==> src/rtl/aftab_memory_arbiter.sv <==
// ----------------------------------------------------------------------------
// aftab_memory_arbiter
//
// Two-port arbiter and access sequencer placed in front of a single
// aftab_memory_segment. Port 0 carries instruction fetches and port 1 carries
// data accesses from the AFTAB core. One requester is granted at a time,
// using round-robin priority. The winning access is registered onto the
// segment bus. The segment's memDataReady completes the access, and a
// timeout with a bus-error pulse recovers from a segment that never answers.
//
// Sequence per access: IDLE -> ACCESS (strobe held) -> RELEASE -> IDLE.
// With a zero-wait segment this takes 3 cycles per access.
//
// Ports
//   clk, rst              rising-edge clock, asynchronous active-high reset
//   readMemN, writeMemN   port N request (both high = write), held until
//                         memReadyN or busErrorN
//   addressN, dataInN     port N address / write data, stable while requesting
//   dataOutN              port N registered read data
//   memReadyN, busErrorN  port N one-cycle completion / timeout pulses
//   readmem, writemem     strobes to the segment
//   addressBus            address to the segment
//   memDataOut            write data to the segment (its dataBusIn)
//   memDataIn             read data from the segment (its dataBusOut)
//   memDataReady          segment completion
//   grant                 one-hot owner of the current access, 00 when idle
//   busy                  high while in ACCESS or RELEASE
//
// timeoutCycles: number of ACCESS or RELEASE cycles before a forced release.
// The legal range is 2..65535.
// ----------------------------------------------------------------------------
module aftab_memory_arbiter #(
    parameter int dataWidth     = 8,
    parameter int addressWidth  = 32,
    parameter int timeoutCycles = 16
) (
    input  logic                    clk,
    input  logic                    rst,

    input  logic                    readMem0,
    input  logic                    writeMem0,
    input  logic [addressWidth-1:0] address0,
    input  logic [dataWidth-1:0]    dataIn0,
    output logic [dataWidth-1:0]    dataOut0,
    output logic                    memReady0,
    output logic                    busError0,

    input  logic                    readMem1,
    input  logic                    writeMem1,
    input  logic [addressWidth-1:0] address1,
    input  logic [dataWidth-1:0]    dataIn1,
    output logic [dataWidth-1:0]    dataOut1,
    output logic                    memReady1,
    output logic                    busError1,

    output logic                    readmem,
    output logic                    writemem,
    output logic [addressWidth-1:0] addressBus,
    output logic [dataWidth-1:0]    memDataOut,
    input  logic [dataWidth-1:0]    memDataIn,
    input  logic                    memDataReady,

    output logic [1:0]              grant,
    output logic                    busy
);

    typedef enum logic [1:0] {
        st_idle    = 2'd0,
        st_access  = 2'd1,
        st_release = 2'd2
    } state_t;

    // The counter only has to reach timeoutCycles-1.
    localparam int cnt_w = (timeoutCycles > 2) ? $clog2(timeoutCycles) : 1;
    localparam logic [cnt_w-1:0] cnt_last = cnt_w'(timeoutCycles - 1);

    state_t                  state;
    state_t                  next_state;
    logic                    last_grant;   // port served most recently
    logic [cnt_w-1:0]        cnt;
    logic                    cnt_expired;

    logic                    req0;
    logic                    req1;

    logic                    win_port;
    logic                    win_write;
    logic [addressWidth-1:0] win_addr;
    logic [dataWidth-1:0]    win_data;

    logic                    do_grant;     // IDLE -> ACCESS
    logic                    do_done;      // ACCESS -> RELEASE, segment answered
    logic                    do_timeout;   // ACCESS -> RELEASE, no answer
    logic                    do_release;   // RELEASE -> IDLE

    assign req0        = readMem0 | writeMem0;
    assign req1        = readMem1 | writeMem1;
    assign cnt_expired = (cnt == cnt_last);
    assign busy        = (state != st_idle);

    // ------------------------------------------------------------------------
    // Next-state and decision logic
    // ------------------------------------------------------------------------
    // NOTE: every signal gets a default before the case statement.
    // Otherwise a path that skips the assignment would infer a latch.
    always_comb begin
        next_state = state;
        win_port   = 1'b0;
        do_grant   = 1'b0;
        do_done    = 1'b0;
        do_timeout = 1'b0;
        do_release = 1'b0;

        unique case (state)
            st_idle: begin
                if (req0 && req1) begin
                    // Tie: the port that was not served last wins.
                    win_port = ~last_grant;
                    do_grant = 1'b1;
                end else if (req0) begin
                    win_port = 1'b0;
                    do_grant = 1'b1;
                end else if (req1) begin
                    win_port = 1'b1;
                    do_grant = 1'b1;
                end
                if (do_grant) next_state = st_access;
            end

            st_access: begin
                // A ready on the last counted cycle still counts as success.
                if (memDataReady) begin
                    do_done    = 1'b1;
                    next_state = st_release;
                end else if (cnt_expired) begin
                    do_timeout = 1'b1;
                    next_state = st_release;
                end
            end

            st_release: begin
                // Requests are ignored here. A requester drops its request
                // on the cycle after its pulse, and IDLE only looks at
                // requests once that has happened.
                if (!memDataReady || cnt_expired) begin
                    do_release = 1'b1;
                    next_state = st_idle;
                end
            end

            default: begin
                next_state = st_idle;
            end
        endcase
    end

    // Select the winner's request. A request with both strobes high is a write.
    always_comb begin
        win_write = writeMem0;
        win_addr  = address0;
        win_data  = dataIn0;
        if (win_port) begin
            win_write = writeMem1;
            win_addr  = address1;
            win_data  = dataIn1;
        end
    end

    // ------------------------------------------------------------------------
    // State register, round-robin memory and timeout counter
    // ------------------------------------------------------------------------
    // NOTE: sequential state uses non-blocking assignments only. Every
    // register then updates from the pre-edge values, with no ordering races.
    always_ff @(posedge clk or posedge rst) begin
        if (rst) begin
            state      <= st_idle;
            last_grant <= 1'b1;        // port 0 wins the first tie
            cnt        <= '0;
        end else begin
            state <= next_state;
            if (do_grant) last_grant <= win_port;

            if (do_grant || do_done || do_timeout || do_release)
                cnt <= '0;
            else if (state != st_idle)
                cnt <= cnt + 1'b1;
        end
    end

    // ------------------------------------------------------------------------
    // Registered segment bus, grant, read data and port pulses
    // ------------------------------------------------------------------------
    always_ff @(posedge clk or posedge rst) begin
        if (rst) begin
            readmem    <= 1'b0;
            writemem   <= 1'b0;
            addressBus <= '0;
            memDataOut <= '0;
            grant      <= 2'b00;
            dataOut0   <= '0;
            dataOut1   <= '0;
            memReady0  <= 1'b0;
            memReady1  <= 1'b0;
            busError0  <= 1'b0;
            busError1  <= 1'b0;
        end else begin
            // Pulses last exactly one cycle unless re-asserted below.
            memReady0 <= 1'b0;
            memReady1 <= 1'b0;
            busError0 <= 1'b0;
            busError1 <= 1'b0;

            if (do_grant) begin
                addressBus <= win_addr;
                memDataOut <= win_data;
                writemem   <= win_write;
                readmem    <= ~win_write;
                grant      <= {win_port, ~win_port};
            end

            if (do_done) begin
                readmem   <= 1'b0;
                writemem  <= 1'b0;
                memReady0 <= grant[0];
                memReady1 <= grant[1];
                // memDataIn is only meaningful during a read. Writes leave
                // dataOut alone.
                if (readmem && grant[0]) dataOut0 <= memDataIn;
                if (readmem && grant[1]) dataOut1 <= memDataIn;
            end

            if (do_timeout) begin
                readmem   <= 1'b0;
                writemem  <= 1'b0;
                busError0 <= grant[0];
                busError1 <= grant[1];
            end

            // addressBus and memDataOut keep their last value while idle.
            if (do_release) grant <= 2'b00;
        end
    end

    // ------------------------------------------------------------------------
    // Structural invariants
    // ------------------------------------------------------------------------
    a_pulse_excl: assert property (@(posedge clk) disable iff (rst)
        !((memReady0 && busError0) || (memReady1 && busError1)));

    a_grant_onehot: assert property (@(posedge clk) disable iff (rst)
        grant != 2'b11);

    a_strobe_excl: assert property (@(posedge clk) disable iff (rst)
        !(readmem && writemem));

endmodule

==> config.mk <==
export PLATFORM = asap7
export DESIGN_NAME = aftab_memory_arbiter
export DESIGN_NICKNAME = d
export VERILOG_FILES = /design/src/rtl/aftab_memory_arbiter.sv
export SDC_FILE = /design/constraint.sdc
export NUM_CORES = 1
export LEC_CHECK = 0
export BUFFER_PORTS_ARGS = -buffer_cell BUFx2_ASAP7_75t_R
export CAP_MARGIN = 20
export CORE_AREA = 1 1 15.1 18.1
export CORNER = BC
export CTS_CLUSTER_SIZE = 25
export DETAILED_ROUTE_END_ITERATION = 8
export DIE_AREA = 0 0 16.1 19.1
export PLACE_DENSITY_LB_ADDON = 0.2
export SLEW_MARGIN = 20
export SYNTH_ARGS = -nofsm -noshare
export SYNTH_HDL_FRONTEND = slang
export SYNTH_SLANG_ARGS = --single-unit
==> constraint.sdc <==
# times in ps, capacitances in fF
create_clock -name clk -period 550 [get_ports clk]
set_input_delay 27.5 -clock clk [delete_from_list [all_inputs] [get_ports clk]]
set_output_delay 27.5 -clock clk [all_outputs]
set_load 5 [all_outputs]
# Yosys cells after proc, flatten, opt, wreduce, memory -nomap -nowiden
# Index checks and enable logic that the tools add are counted.
# W data, S select, Z words.
classes:
  muxes: 37
  div: 0
  multipliers: 0
  bitwise_logic: 5
  n_addsub: 1
  n_eq_ne: 6
  shifts: 0
  magnitude_cmp: 0
  reduce_logical: 16
ops:
  columns: ["op", "count"]
  rows:
  - ["$mux W32", 1]
  - ["$mux W1", 26]
  - ["$mux W2", 6]
  - ["$mux W4", 2]
  - ["$mux W8", 1]
  - ["$pmux W2 S3", 1]
  - ["$reduce_bool A2 Y1", 3]
  - ["$add A4 B1 Y4 const B", 1]
  - ["$eq A4 B4 Y1 const B", 1]
  - ["$logic_or A1 B1 Y1", 4]
  - ["$ne A2 B2 Y1 const B", 2]
  - ["$reduce_and A2 Y1", 2]
  - ["$logic_and A1 B1 Y1", 3]
  - ["$ne A3 B3 Y1 const B", 1]
  - ["$not A1 Y1", 3]
  - ["$reduce_and A3 Y1", 1]
  - ["$reduce_bool A3 Y1", 1]
  - ["$eq A2 B1 Y1 const B", 1]
  - ["$eq A2 B2 Y1 const B", 1]
  - ["$logic_not A2 Y1", 1]
  - ["$or A1 B1 Y1", 2]
  - ["$logic_not A1 Y1", 1]
totals:
  wordCells: 79
  memories: 0
  input_bits: 95
  regBits: 71
  romBits: 0
  latch_bits: 0
  ram_bits: 0
  out_inout_bits: 65

# Logic depth before layout (Yosys ltp)
# Gate-level depths: netlist of run 1.
logic_depth:
  word_depth: 10
  depth_mapped: 6
  mapped_depth_nobuf: 5

# Least setup slack after synthesis of run 1
# OpenSTA, ideal clock, no wires.
synth_path:
  path_kind: "register to register"
  startpoint: "register state[1]"
  endpoint: "register addressBus[0]"
  path_buffers: 1
  arrival_ps: 181.2
  setup_ps: 5.9
  path_stages_with_launch: 6
  period_less_slack_ps: 187.1
  slack_ps: 362.9
  required_time_ps: 544.1
  cell_sequence: "DFFASRHQNx1 > OA211x2 > OA21x2 > BUFx6f > OR4x1 > OA211x2"
synth_between:
  elab_chain_cells: 3
  word_cells_on_any_way: 4
  classes_between: "mux (3); reduce/logical (1)"
synth_rtl:
  columns: ["element", "line_no", "rtl"]
  rows:
  - ["start: declaration", "77", "state_t state;"]
  - ["start signal: assignment", "176", "state <= st_idle;"]
  - ["start signal: assignment", "180", "state <= next_state;"]
  - ["$logic_not A2 Y1 *", "114", "unique case (state)"]
  - ["$mux W1", "114", null]
  - ["$mux W32", "162", "if (win_port) begin"]
  - ["end signal: assignment", "214", "addressBus <= win_addr;"]
  - ["end: declaration", "58", "output logic [addressWidth-1:0] addressBus,"]
# Mark *: on every way between the ends. The rest lies on a longest branch, timed or not.
# A chain may end at the register's enable or synchronous reset.

# Worst setup path after layout of run 1
layout_path:
  startpoint: "register state[0]"
  endpoint: "output port busy"
layout_between:
  elab_chain_cells: 1
layout_rtl:
  columns: ["element", "line_no", "rtl"]
  rows:
  - ["$reduce_bool A2 Y1", "99", "assign busy = (state != st_idle);"]
  - ["end: declaration", "64", "output logic busy"]
# Every way passes these cells.

==> results.md, run 1 <==
- The flow ran to the end, and the final reports show no timing, DRC or antenna violations.
- The floorplan step defined a die boundary enclosing 307.5 sq um.
- The post-route minimum period is 358.0 ps.
- The largest family of logic cells by synthesized area is compound AO/OA/AOI/OAI gates.
- The post-detailed-route wirelength per cell is 1.954 microns.
- The data required time of the critical path is 523 ps.
- The design draws 1260 uW.
- The critical path arrival is 331 ps.
- Cells with a size suffix above 1 make up 46.74% of the layout.
- The post-synthesis share of cell area spent on and, or, nand and nor gates is 15.80%.
- The slowest stage of the critical path belongs to the cell INVx2.
- The overall global routing resource usage is 6.086%.
- The via count of the first global-routing pass is 4712.
- The number of I/O port buffers is 159.
- The analysis attributes to cell leakage a power of 0.03643 uW.
- The number of different library cells in the post-synthesis netlist is 25.
- The area share of fa/ha/maj cells after synthesis is 0%.
- CTS built an H-tree with a depth of 3.
- The count of nets left with antenna violations after detail routing is 0.
- For the final routed database, the setup TNS stands at 0 ps.
- Counting the fill cells in the layout gives 1187.
- Power spread over the standard cell area amounts to 16520 nW/um^2.
- The number of max-cap violations is 0.
- For this design, the sink count on the clock tree is 71.
- The number of cells upsized or downsized after cts is 0.
- After global routing the overflow that remains totals 0.
- The total DRC errors in the routed layout is 0.
- Along the worst path, the maximum fanout reaches 46.
- The highest-utilization routing layer at the global route stage is M2.
- Relative to the synthesized area, the layout overhead comes to 42.46%.
- Setup violations remaining at the end of the flow were counted as 0.
- Wires add up to 1.534 mm.
- For this run, the number of Yosys warnings is 1.
- The number of setup buffers added after CTS is 0.
- For the worst flop-to-flop path, the logic depth is 5.
- The detailed router placed 4771 vias in this run.
- The share of the clock period used by the worst path is 65.10%.
- The worst slew margin relative to its limit is 30.55%.
- The number of core rows is 63.
- The clock reaches the later pin of the worst-skew pair after 49 ps.
- The chip width is 16.10 microns.
- The maximum number of pins on one net before global-route repair is 47.
- The element type at the critical path end is a primary output.
- The congestion estimate from routability-driven global placement came to 0.5264.
- The register bit total from synthesis is 71.
- On the final layout, the worst clock skew is 2.999 ps.
- The number of diodes added for antenna fixing is 0.
- The slack of the worst reg-to-reg path is 231 ps.
- The global-route track usage on M3 is 12.21%.
- For this run, global-route usage on M4 was measured as 2.156%.
- On the worst path, the slowest cell contributes a delay of 78 ps.
- The clock-pin slew of the registers on the worst-case setup and hold paths is 19 ps.
- STA classifies the critical path startpoint as a flip-flop.
- The maximum count of clock buffers along a single path is 2.
- After clock tree synthesis, the flow added hold-fix buffers numbering 50.
- Walking the worst path, the cells encountered are AND2x2 -> INVx2 -> BUFx2.
- The detail-routed via count per cell is 6.078.
- A synthesized cell averages 0.1391 sq um.
- The pre-antenna-repair detailed-routing pass consisted of 3 iterations.
- The final count of pins violating max slew is 0.
- The fraction of the mapped netlist area in compound gates is 21.90%.
- The detailed router finished its first iteration with 116 violations.
- The final-stage net count is 749.
- For the pin with the worst max-slew slack, the measured transition is 222.2 ps.
- The die height is 19.10 microns.
- The synthesized netlist devotes 0.8987% of its cell area to XOR and XNOR gates.
- The total core area is 238.8 sq um.
- The number of buffers created by CTS is 9.
- The clock tree from TritonCTS is done.
- The type of the worst setup path is flip-flop to primary output.
- The first global-routing pass estimated 2.367 mm of wire.
- The share of the Yosys chip area taken by registers is 50.27%.
- The M2 track demand over resource is 12.57%.
- The number of buffer and inverter stages on the critical path is 2.
- The mapped netlist covers 53.54 sq um.
- The maximum frequency from static timing analysis is 2.793 GHz.
- Detailed placement ended at an HPWL of 1.102 mm.
- The maximum vdd drop is 3.983 mV.
- The hold violation total from the final report is 0.
- The CTS root buffer is BUFx4.
- Setup repair after global routing left no endpoint under its margin.
- For this design the top-level I/O count stands at 160.
- The path class of the tightest hold or removal check is input pin to async pin.
- The critical register-to-register path startpoint is state[0]$_DFFE_PP0P_.
- The initial core utilization is 22.42%.
- The reg-to-reg critical path endpoint is cnt[3]$_DFFE_PP0P_.
- Synthesis produced 385 cells.
- The family with the most delay on the worst path is buffers and inverters.
[cell usage after synthesis]
cell type	instances	share of area (%)
OA21x2	18	3.4
AOI221x1	1	0.38
TIEHIx1	1	0.082
AO32x1	2	0.44
AND3x1	3	0.49
AO21x1	46	7.5
OAI21x1	2	0.44
DFFASRHQNx1	71	50
INVx1	77	6.3
AOI22x1	1	0.27
XNOR2x2	2	0.60
NOR2x1	3	0.49
OR2x2	1	0.16
BUFx6f	4	1.1
OR3x1	7	1.1
BUFx3	1	0.16
NAND2x1	21	3.4
XOR2x2	1	0.30
OR4x1	44	8.4
OA211x2	42	9.2
BUFx2	25	3.4
AND4x1	2	0.38
AO221x1	1	0.27
INVx2	1	0.11
AND2x2	8	1.3
[layout by cell type (no fill, tap or decap), types with 2 or more instances in the layout]
cell type and n:
TIEHIx1 71, XNOR2x2 2, INVx2 2, OR3x1 7
AND4x1 2, INVx4 5, AND2x2 8, NAND2x1 21
AO21x1 46, NOR2x1 3, INVx1 76, BUFx2 211
BUFx6f 3, OAI21x1 2, OA211x2 42, DFFASRHQNx1 71
AND3x1 3, OA21x2 18, BUFx4 9, AO32x1 2
OR4x1 44
[flip-flops by register name (all words and copies together), names as in the netlist]
signal,cells
writemem,1
memDataOut,8
grant,2
busError0,1
dataOut0,8
cnt,4
addressBus,32
busError1,1
dataOut1,8
readmem,1
state,2
memReady0,1
memReady1,1
last_grant,1
[worst max path at each step]
stage / start / end / cells past startpoint / slack [ps]
floorplan: rst / last_grant$_DFFE_PP1P_ / 1 / 335
global route: state[0]$_DFFE_PP0P_ / busy / 3 / 178
CTS: state[0]$_DFFE_PP0P_ / busy / 3 / 198
global placement: state[0]$_DFFE_PP0P_ / cnt[0]$_DFFE_PP0P_ / 5 / 238
detailed placement: state[0]$_DFFE_PP0P_ / cnt[3]$_DFFE_PP0P_ / 5 / 239
finish: state[0]$_DFFE_PP0P_ / busy / 3 / 192
[worst min-delay path, delay by kind of cell]
family	cells	cell delay [ps]
buffers and inverters	3	51
[per-stage QoR]
step	worst slack (ps)	area, sq um	util, %	cells	hold WS [ps]
6_report	192.0	76.27	31.94	785	2.812
4_1_cts	197.5	75.68	31.69	781	1.032
5_1_grt	178.4	76.27	31.94	785	0.3801
3_5_place_dp	239.4	70.41	29.48	715	44.31
3_3_place_gp	237.7	69.39	29.05	710	45.12
2_1_floorplan	335.5	56.60	-	455	32.38
[final cells by class]
cell class / instances / area [sq um] / area share, %
Clock buffer: 10 / 1.094 / 1.434
Clock inverter: 6 / 0.5395 / 0.7073
Inverter: 78 / 3.441 / 4.512
Multi-Input combinational cell: 205 / 20.66 / 27.09
Sequential cell: 71 / 26.91 / 35.29
Tap cell: 126 / 3.674 / 4.817
Tie cell: 71 / 3.106 / 4.072
Timing Repair Buffer: 218 / 16.84 / 22.08
[cells by family after synthesis]
group	count (synthesis)
compound gates	113
buf+inv	108
simple gates	89
flops	71
xor+xnor	3
other cells	1
[per-layer routing]
metal | routed length [microns] | up-vias
M1 | - | 1782
M2 | 584 | 2610
M3 | 743 | 277
M4 | 107 | 102
M5 | 98 | 0
M6 | 0 | 0
M7 | 0 | -
[power breakdown]
part | switching, uW | internal [uW]
Clock | 80.8 | 54.3
Sequential | 51.4 | 337
Combinational | 398 | 339
Note: power is estimated with default switching activity, not from simulation.
==> run 2, diff against run 1 <==
==> constraint.sdc (replaced) <==
# times in ps, capacitances in fF
create_clock -name clk -period 370 [get_ports clk]
set_input_delay 18.5 -clock clk [delete_from_list [all_inputs] [get_ports clk]]
set_output_delay 18.5 -clock clk [all_outputs]
set_load 5 [all_outputs]
==> run 2 against run 1 <==
Clock skew increased by 0.084 ps. Global-route usage increased by 0.29 points. Die area unchanged. Worst setup slack got worse by 76 ps.
==> results.md, run 2 (same netlist as run 1, synthesis figures left out) <==
- The I/O pin count is 160 (unchanged).
- The final-stage net count is 795 (+6.1%).
- The CTS root buffer is BUFx4.
- The sum of net half-perimeters after detailed placement is 1.086 mm (-1.5%).
- STA classifies the critical path endpoint as a primary output.
- The proportion of total power due to net switching is 42.54% (+0.50 points).
- The share of cells above drive strength 1 came to 50.21% (+3.5 points).
- The overall power was 1886 uW (+50%).
- The number of buffers created by CTS is 9 (unchanged).
- The count of nets left with antenna violations after detail routing is 0 (unchanged).
- The post-layout utilization of the core came to 33.11% (+1.2 points).
- The M4 wire length came to 122 microns (+14%).
- The number of standard cells in the layout, taps in and fillers out is 831 (+5.9%).
- The logic gate share of total power was 58.9% (+0.4 points).
- The total negative slack is 0 ps (unchanged).
- The power share of the sequential group is 30.6% (-0.2 points).
- The first-pass GRT wire length is 2.476 mm (+4.6%).
- The die height is 19.10 microns (unchanged).
- The summed area of non-filler cells in the final layout is 79.08 sq um (+3.7%).
- The final global-route overflow total is 0 (unchanged).
- The maximum frequency from static timing analysis is 3.942 GHz.
- The overall global routing resource usage was 6.373% (+0.29 points).
- Setup repair after global routing left no endpoint under its margin.
- The number of I/O port buffers is 159 (unchanged).
- The element type at the critical path start is a flip-flop.
- The flip-flop count of the largest register after layout came to 32 (unchanged).
- The wire length on M3 is 787 microns (+5.9%).
- The number of cells upsized or downsized after cts is 0 (unchanged).
- The flow ran to the end, and the final reports show no timing, DRC or antenna violations.
- The clock network latency to the later pin of the worst-skew pair is 48 ps (about the same).
- addressBus holds more flip-flops than any other register.
- The number of max-cap violations is 0 (unchanged).
- The deepest level of the CTS H-tree was 3 (unchanged).
- The first-iteration detailed-routing DRC count is 97 (-16%).
- The internal portion of total power is 1083 uW (+48%).
- The total core area was 238.8 sq um (unchanged).
- The chip width came to 16.10 microns (unchanged).
- The total number of vias was 4899 (+2.7%).
- The number of buffers inserted to repair setup after CTS is 0 (unchanged).
- The placement-stage cell area is 69.74 sq um (-0.95%).
- The number of sinks on the clock net is 71 (unchanged).
- The initial core utilization came to 22.42% (unchanged).
- The post-placement cell count is 714 (-0.14%).
- The global placement routability congestion was 0.5226 (-0.72%).
- The detailed-route wire length is 1.609 mm (+4.9%).
- The library cell used most frequently in the layout, excluding fill and tap cells, is BUFx2.
- The power density relative to cell area is 23850 nW/um^2 (+44%).
- The via count of the first global-routing pass is 4939 (+4.8%).
- The data required time of the critical path is 352 ps (-171 ps).
- From synthesis to final layout, the design area changed by 47.71%.
- After detailed routing, no signal wire sits above M5.
- The pin slew with the least headroom to its limit is 224.2 ps (+1.968 ps).
- The critical path arrival was 235 ps (-95 ps).
- The clock tree from TritonCTS is done.
- The library cells used most frequently in the layout, excluding fill and tap cells, are BUFx2, INVx1, DFFASRHQNx1, TIEHIx1, AO21x1.
- The worst slew margin relative to its limit was 29.94% (-0.62 points).
- The detail-routed via count per cell is 5.895 (-3.0%).
- The maximum count of clock buffers along a single path is 2 (unchanged).
- The number of hold buffers added after cts is 101 (+100%).
- The switching power total is 802.3 uW (+51%).
- The final worst clock skew was 3.083 ps (+0.08357 ps).
- The final setup violation count is 0 (unchanged).
- The maximum number of pins on one net before global-route repair is 54 (+15%).
- The final critical path takes up 68.55% of the cycle.
- The worst path in the final design needs a cycle of 253.6 ps, including I/O delays and setup.
- The highest fanout seen on the critical path is 44 (-4.3%).
- The total DRC errors in the routed layout is 0 (unchanged).
- The worst hold path class is input pin to flip-flop.
- The first-pass iteration count of the detailed router came to 3 (unchanged).
- The final count of pins violating max slew came to 0 (unchanged).
- The clock-pin slew of the registers on the worst-case setup and hold paths is 21 ps (+2 ps).
- The maximum vdd drop is 5.723 mV (+44%).
- The worst setup path is of the flip-flop to primary output kind.
- The hold violation total from the final report is 0 (unchanged).
- The number of core rows is 63 (unchanged).
- The leakage power of the design was 0.03689 uW (+1.3%).
- The number of diodes added for antenna fixing came to 0 (unchanged).
- The die footprint is 307.5 sq um (unchanged).
- The clock share of power is 10.5% (-0.2 points).
- The M2 wire length is 605 microns (+3.6%).
- The post-detailed-route wirelength per cell is 1.936 microns (-0.92%).
==> run 2: cell types whose count changed in the layout (fill, tap and decap cells not counted) <==
| cell | change |
|---|---|
| INVx4 | -3 |
| BUFx3 | +4 |
| BUFx12f | -1 |
| BUFx12 | -1 |
| BUFx6f | -3 |
| BUFx10 | -1 |
| BUFx16f | -1 |
| INVx3 | +2 |
| CKINVDCx5p33 | +2 |
| BUFx2 | +49 |
| BUFx8 | -1 |
==> run 2: per-stage QoR <==
step / hold WS [ps] / setup slack, ps
2_1_floorplan: 23.38 / 164.5
3_3_place_gp: 36.08 / 135.0
3_5_place_dp: 36.27 / 132.0
4_1_cts: 0.8124 / 115.6
5_1_grt: 1.203 / 107.2
6_report: 3.008 / 116.4
==> run 2: critical path, cell delays in order (launching register included) <==
cell and delay, ps:
DFFASRHQNx1 67, AND2x2 29, INVx2 50, BUFx2 35
==> run 2: power by group through the flow <==
stage                     clock [uW]  sequential, uW  combinational [uW]
after global routing             214             585                1160
after floorplan                    0             574                 886
after detailed placement           0             586                1090
final                            198             577                1110
after global placement             0             585                1090
after CTS                        204             577                1120
==> run 2: worst paths after layout <==
| check | slack (ps) | end | cells after the start | startpoint |
|---|---|---|---|---|
| worst min-delay path | 3 | writemem$_DFFE_PP0P_ | 4 | readMem0 |
| worst max register to register | 125 | addressBus[12]$_DFFE_PP0P_ | 4 | state[0]$_DFFE_PP0P_ |
| worst min register to register | 49 | dataOut1[5]$_DFFE_PP0P_ | 2 | dataOut1[5]$_DFFE_PP0P_ |
| max in group asynchronous | 274 | dataOut1[7]$_DFFE_PP0P_ | 3 | rst |
| min in group asynchronous | 12 | addressBus[8]$_DFFE_PP0P_ | 2 | rst |
| worst max-delay path | 116 | busy | 3 | state[0]$_DFFE_PP0P_ |
==> run 2: final cells by class <==
cell class	count	area, sq um
fillers	1201	159.7
clock buffers	9	0.9185
flip-flops and latches	71	26.91
tie cells	71	3.106
repair buffers	264	19.30
multi-input cells	205	20.66
well taps	126	3.674
clock inverters	7	1.064
inverters	78	3.441
==> run 2: layer usage <==
metal,vias up,GRT usage [%]
M6,0,0
M1,1874,-
M2,2632,13.12
M3,291,13.36
M7,-,0
M5,0,2.549
M4,102,2.029
==> run 3, diff against run 2 <==
==> constraint.sdc (replaced) <==
# times in ps, capacitances in fF
create_clock -name clk -period 265 [get_ports clk]
set_input_delay 13.25 -clock clk [delete_from_list [all_inputs] [get_ports clk]]
set_output_delay 13.25 -clock clk [all_outputs]
set_load 5 [all_outputs]
==> run 3 against run 2 <==
Design area increased by 4.4%. Critical path depth rose by 2. Non-clock buffer count up 48. First-iteration DRC count down 44%. Clock-buffer cell count is 3 higher. Clock skew decreased by 0.37 ps. Worst hold slack got worse by 0.65 ps. Via count up 6.8%.
==> results.md, run 3 (same netlist as run 1, synthesis figures left out) <==
- The worst setup path is of the flip-flop to flip-flop kind.
- The final-stage net count is 843 (+6.0%).
- The maximum vdd drop is 8.569 mV (+50%).
- The number of I/O port buffers is 159 (unchanged).
- The cell sitting at the root of the clock tree is a BUFx4.
- The clock-pin slew of the registers on the worst-case setup and hold paths is 18 ps (-3 ps).
- The hold violation total from the final report is 0 (unchanged).
- The number of cells on the worst reg-to-reg path was 5 (+1).
- The reg-to-reg critical path endpoint is addressBus[9]$_DFFE_PP0P_.
- The clock network latency to the later pin of the worst-skew pair is 48 ps (about the same).
- The detailed-route wire length is 1.604 mm (-0.31%).
- The count of nets left with antenna violations after detail routing is 0 (unchanged).
- The worst hold path belongs to the class input pin to async pin.
- The number of buffers created by CTS is 9 (unchanged).
- The maximum number of pins on one net before global-route repair is 46 (-15%).
- The power density relative to cell area is 34200 nW/um^2 (+43%).
- The pin slew with the least headroom to its limit is 212.3 ps (-11.87 ps).
- Dividing the final minimum period by the clock period gives 95.82%.
- After layout, the minimum clock period comes to 253.9 ps.
- The maximum frequency from static timing analysis is 3.938 GHz.
- The clock tree from TritonCTS is done.
- The data required time of the critical path is 310 ps (-41 ps).
- The worst slew margin relative to its limit was 33.65% (+3.7 points).
- The final count of pins violating max slew was 0 (unchanged).
- The element type at the critical path end is a flip-flop.
- The first-pass iteration count of the detailed router was 2 (-1).
- The sequential standard cell area came to 26.91 sq um (unchanged).
- The share of cells above drive strength 1 is 53.39% (+3.2 points).
- The total DRC errors in the routed layout is 0 (unchanged).
- The I/O pin count is 160 (unchanged).
- The maximum count of clock buffers along a single path is 2 (unchanged).
- The deepest level of the CTS H-tree is 3 (unchanged).
- The number of diodes added for antenna fixing is 0 (unchanged).
- The total core area is 238.8 sq um (unchanged).
- The post-layout utilization of the core is 34.56% (+1.4 points).
- The global placement routability congestion is 0.5274 (+0.92%).
- The number of cells upsized or downsized after cts is 0 (unchanged).
- The chip width is 16.10 microns (unchanged).
- Leaving out fill and tap cells, the most frequent cells in the layout are BUFx2, INVx1, DFFASRHQNx1, TIEHIx1, AO21x1.
- The highest fanout seen on the critical path is 42 (-4.5%).
- The via count of the first global-routing pass is 5204 (+5.4%).
- The fill cell total of the finished layout came to 1221 (+1.7%).
- The sum of net half-perimeters after detailed placement is 1.102 mm (+1.5%).
- The initial core utilization is 22.42% (unchanged).
- The total number of vias came to 5232 (+6.8%).
- The die footprint is 307.5 sq um (unchanged).
- The final setup violation count came to 0 (unchanged).
- The number of sinks on the clock net is 71 (unchanged).
- The run finished with clean final reports.
- The slack of the worst reg-to-reg path is 11 ps (-114 ps).
- The register bank with the most flops is addressBus.
- Setup repair after global routing left no endpoint under its margin.
- The critical path arrival is 299 ps (+64 ps).
- The combined area of the multi-input logic cells is 20.66 sq um (unchanged).
- The critical register-to-register path startpoint is state[1]$_DFFE_PP0P_.
- The detail-routed via count per cell is 5.952 (+0.97%).
- STA classifies the critical path startpoint as a flip-flop.
- The leakage power of the design is 0.03957 uW (+7.3%).
- The final worst clock skew was 2.715 ps (-0.3679 ps).
- The flip-flop count of the largest register after layout is 32 (unchanged).
- The final global-route overflow total is 0 (unchanged).
- The first-iteration detailed-routing DRC count was 54 (-44%).
- The first-pass GRT wire length is 2.479 mm (+0.12%).
- The overall global routing resource usage is 6.301% (-0.072 points).
- The post-detailed-route wirelength per cell is 1.825 microns (-5.8%).
- The number of max-cap violations is 0 (unchanged).
- The number of core rows was 63 (unchanged).
- The most common cell after layout, fill and taps aside is BUFx2.
- Compared with the post-synthesis result, the final layout area differs by 54.17%.
- The total negative slack is 0 ps (unchanged).
- The die height was 19.10 microns (unchanged).
run 3: cell types whose count changed in the layout (fill, tap and decap cells not counted), sizes merged:
cell,change
BUF,+51
INV,-1
CKINVDC,-2
run 3: area by class of cell:
cell class                      count  area share [%]
Clock buffer                       12           1.819
Clock inverter                      4          0.3886
Inverter                           78           4.169
Multi-Input combinational cell    205           25.03
Sequential cell                    71           32.61
Tap cell                          126           4.452
Tie cell                           71           3.763
Timing Repair Buffer              312           27.77
run 3: worst max-delay path, stage by stage (launching register included):
cell and delay, ps:
DFFASRHQNx1 58, OA211x2 40, OA21x2 38, OR4x1 38, OA211x2 27, BUFx2 15
run 3: power breakdown:
group | total, uW | leakage (uW) | internal (uW) | switching [uW]
clock network | 306 | 0.00145 | 149 | 158
logic | 1720 | 0.0297 | 836 | 881
registers | 799 | 0.00846 | 700 | 99.1
total | 2820 | 0.0396 | 1680 | 1140
run 3: metrics by stage:
stage	cell area (sq um)	power (uW)	hold slack (ps)	std cells	setup WS, ps
final	82.54	2823	2.356	879	11.09
after global routing	82.54	2922	0.1562	879	8.618
after CTS	81.74	2830	0.08903	868	24.97
after detailed placement	70.14	2347	30.97	718	39.91
after global placement	70.14	2344	30.89	718	42.90
after floorplan	56.60	2039	18.13	455	64.71
run 3: per-layer routing:
layer | vias to the layer above | wire (microns) | GRT usage, %
M1 | 1970 | - | -
M2 | 2855 | 589 | 12.54
M3 | 303 | 808 | 13.41
M4 | 104 | 108 | 2.055
M5 | 0 | 97 | 2.668
M6 | 0 | 0 | 0
M7 | - | 0 | 0
run 3: worst max path at each step:
stage                              start                          to  depth (start not counted)
floorplan                            rst      last_grant$_DFFE_PP1P_                          1
global route        state[1]$_DFFE_PP0P_   addressBus[9]$_DFFE_PP0P_                          5
global placement    state[1]$_DFFE_PP0P_  addressBus[10]$_DFFE_PP0P_                          4
CTS                 state[1]$_DFFE_PP0P_  addressBus[20]$_DFFE_PP0P_                          5
detailed placement  state[1]$_DFFE_PP0P_  addressBus[29]$_DFFE_PP0P_                          4
finish              state[1]$_DFFE_PP0P_   addressBus[9]$_DFFE_PP0P_                          5
run 3: repair_timing:
action	4_1_cts	5_1_grt
setup buffers	0	0
hold buffers	134	11
hold endpoints to repair	85	12
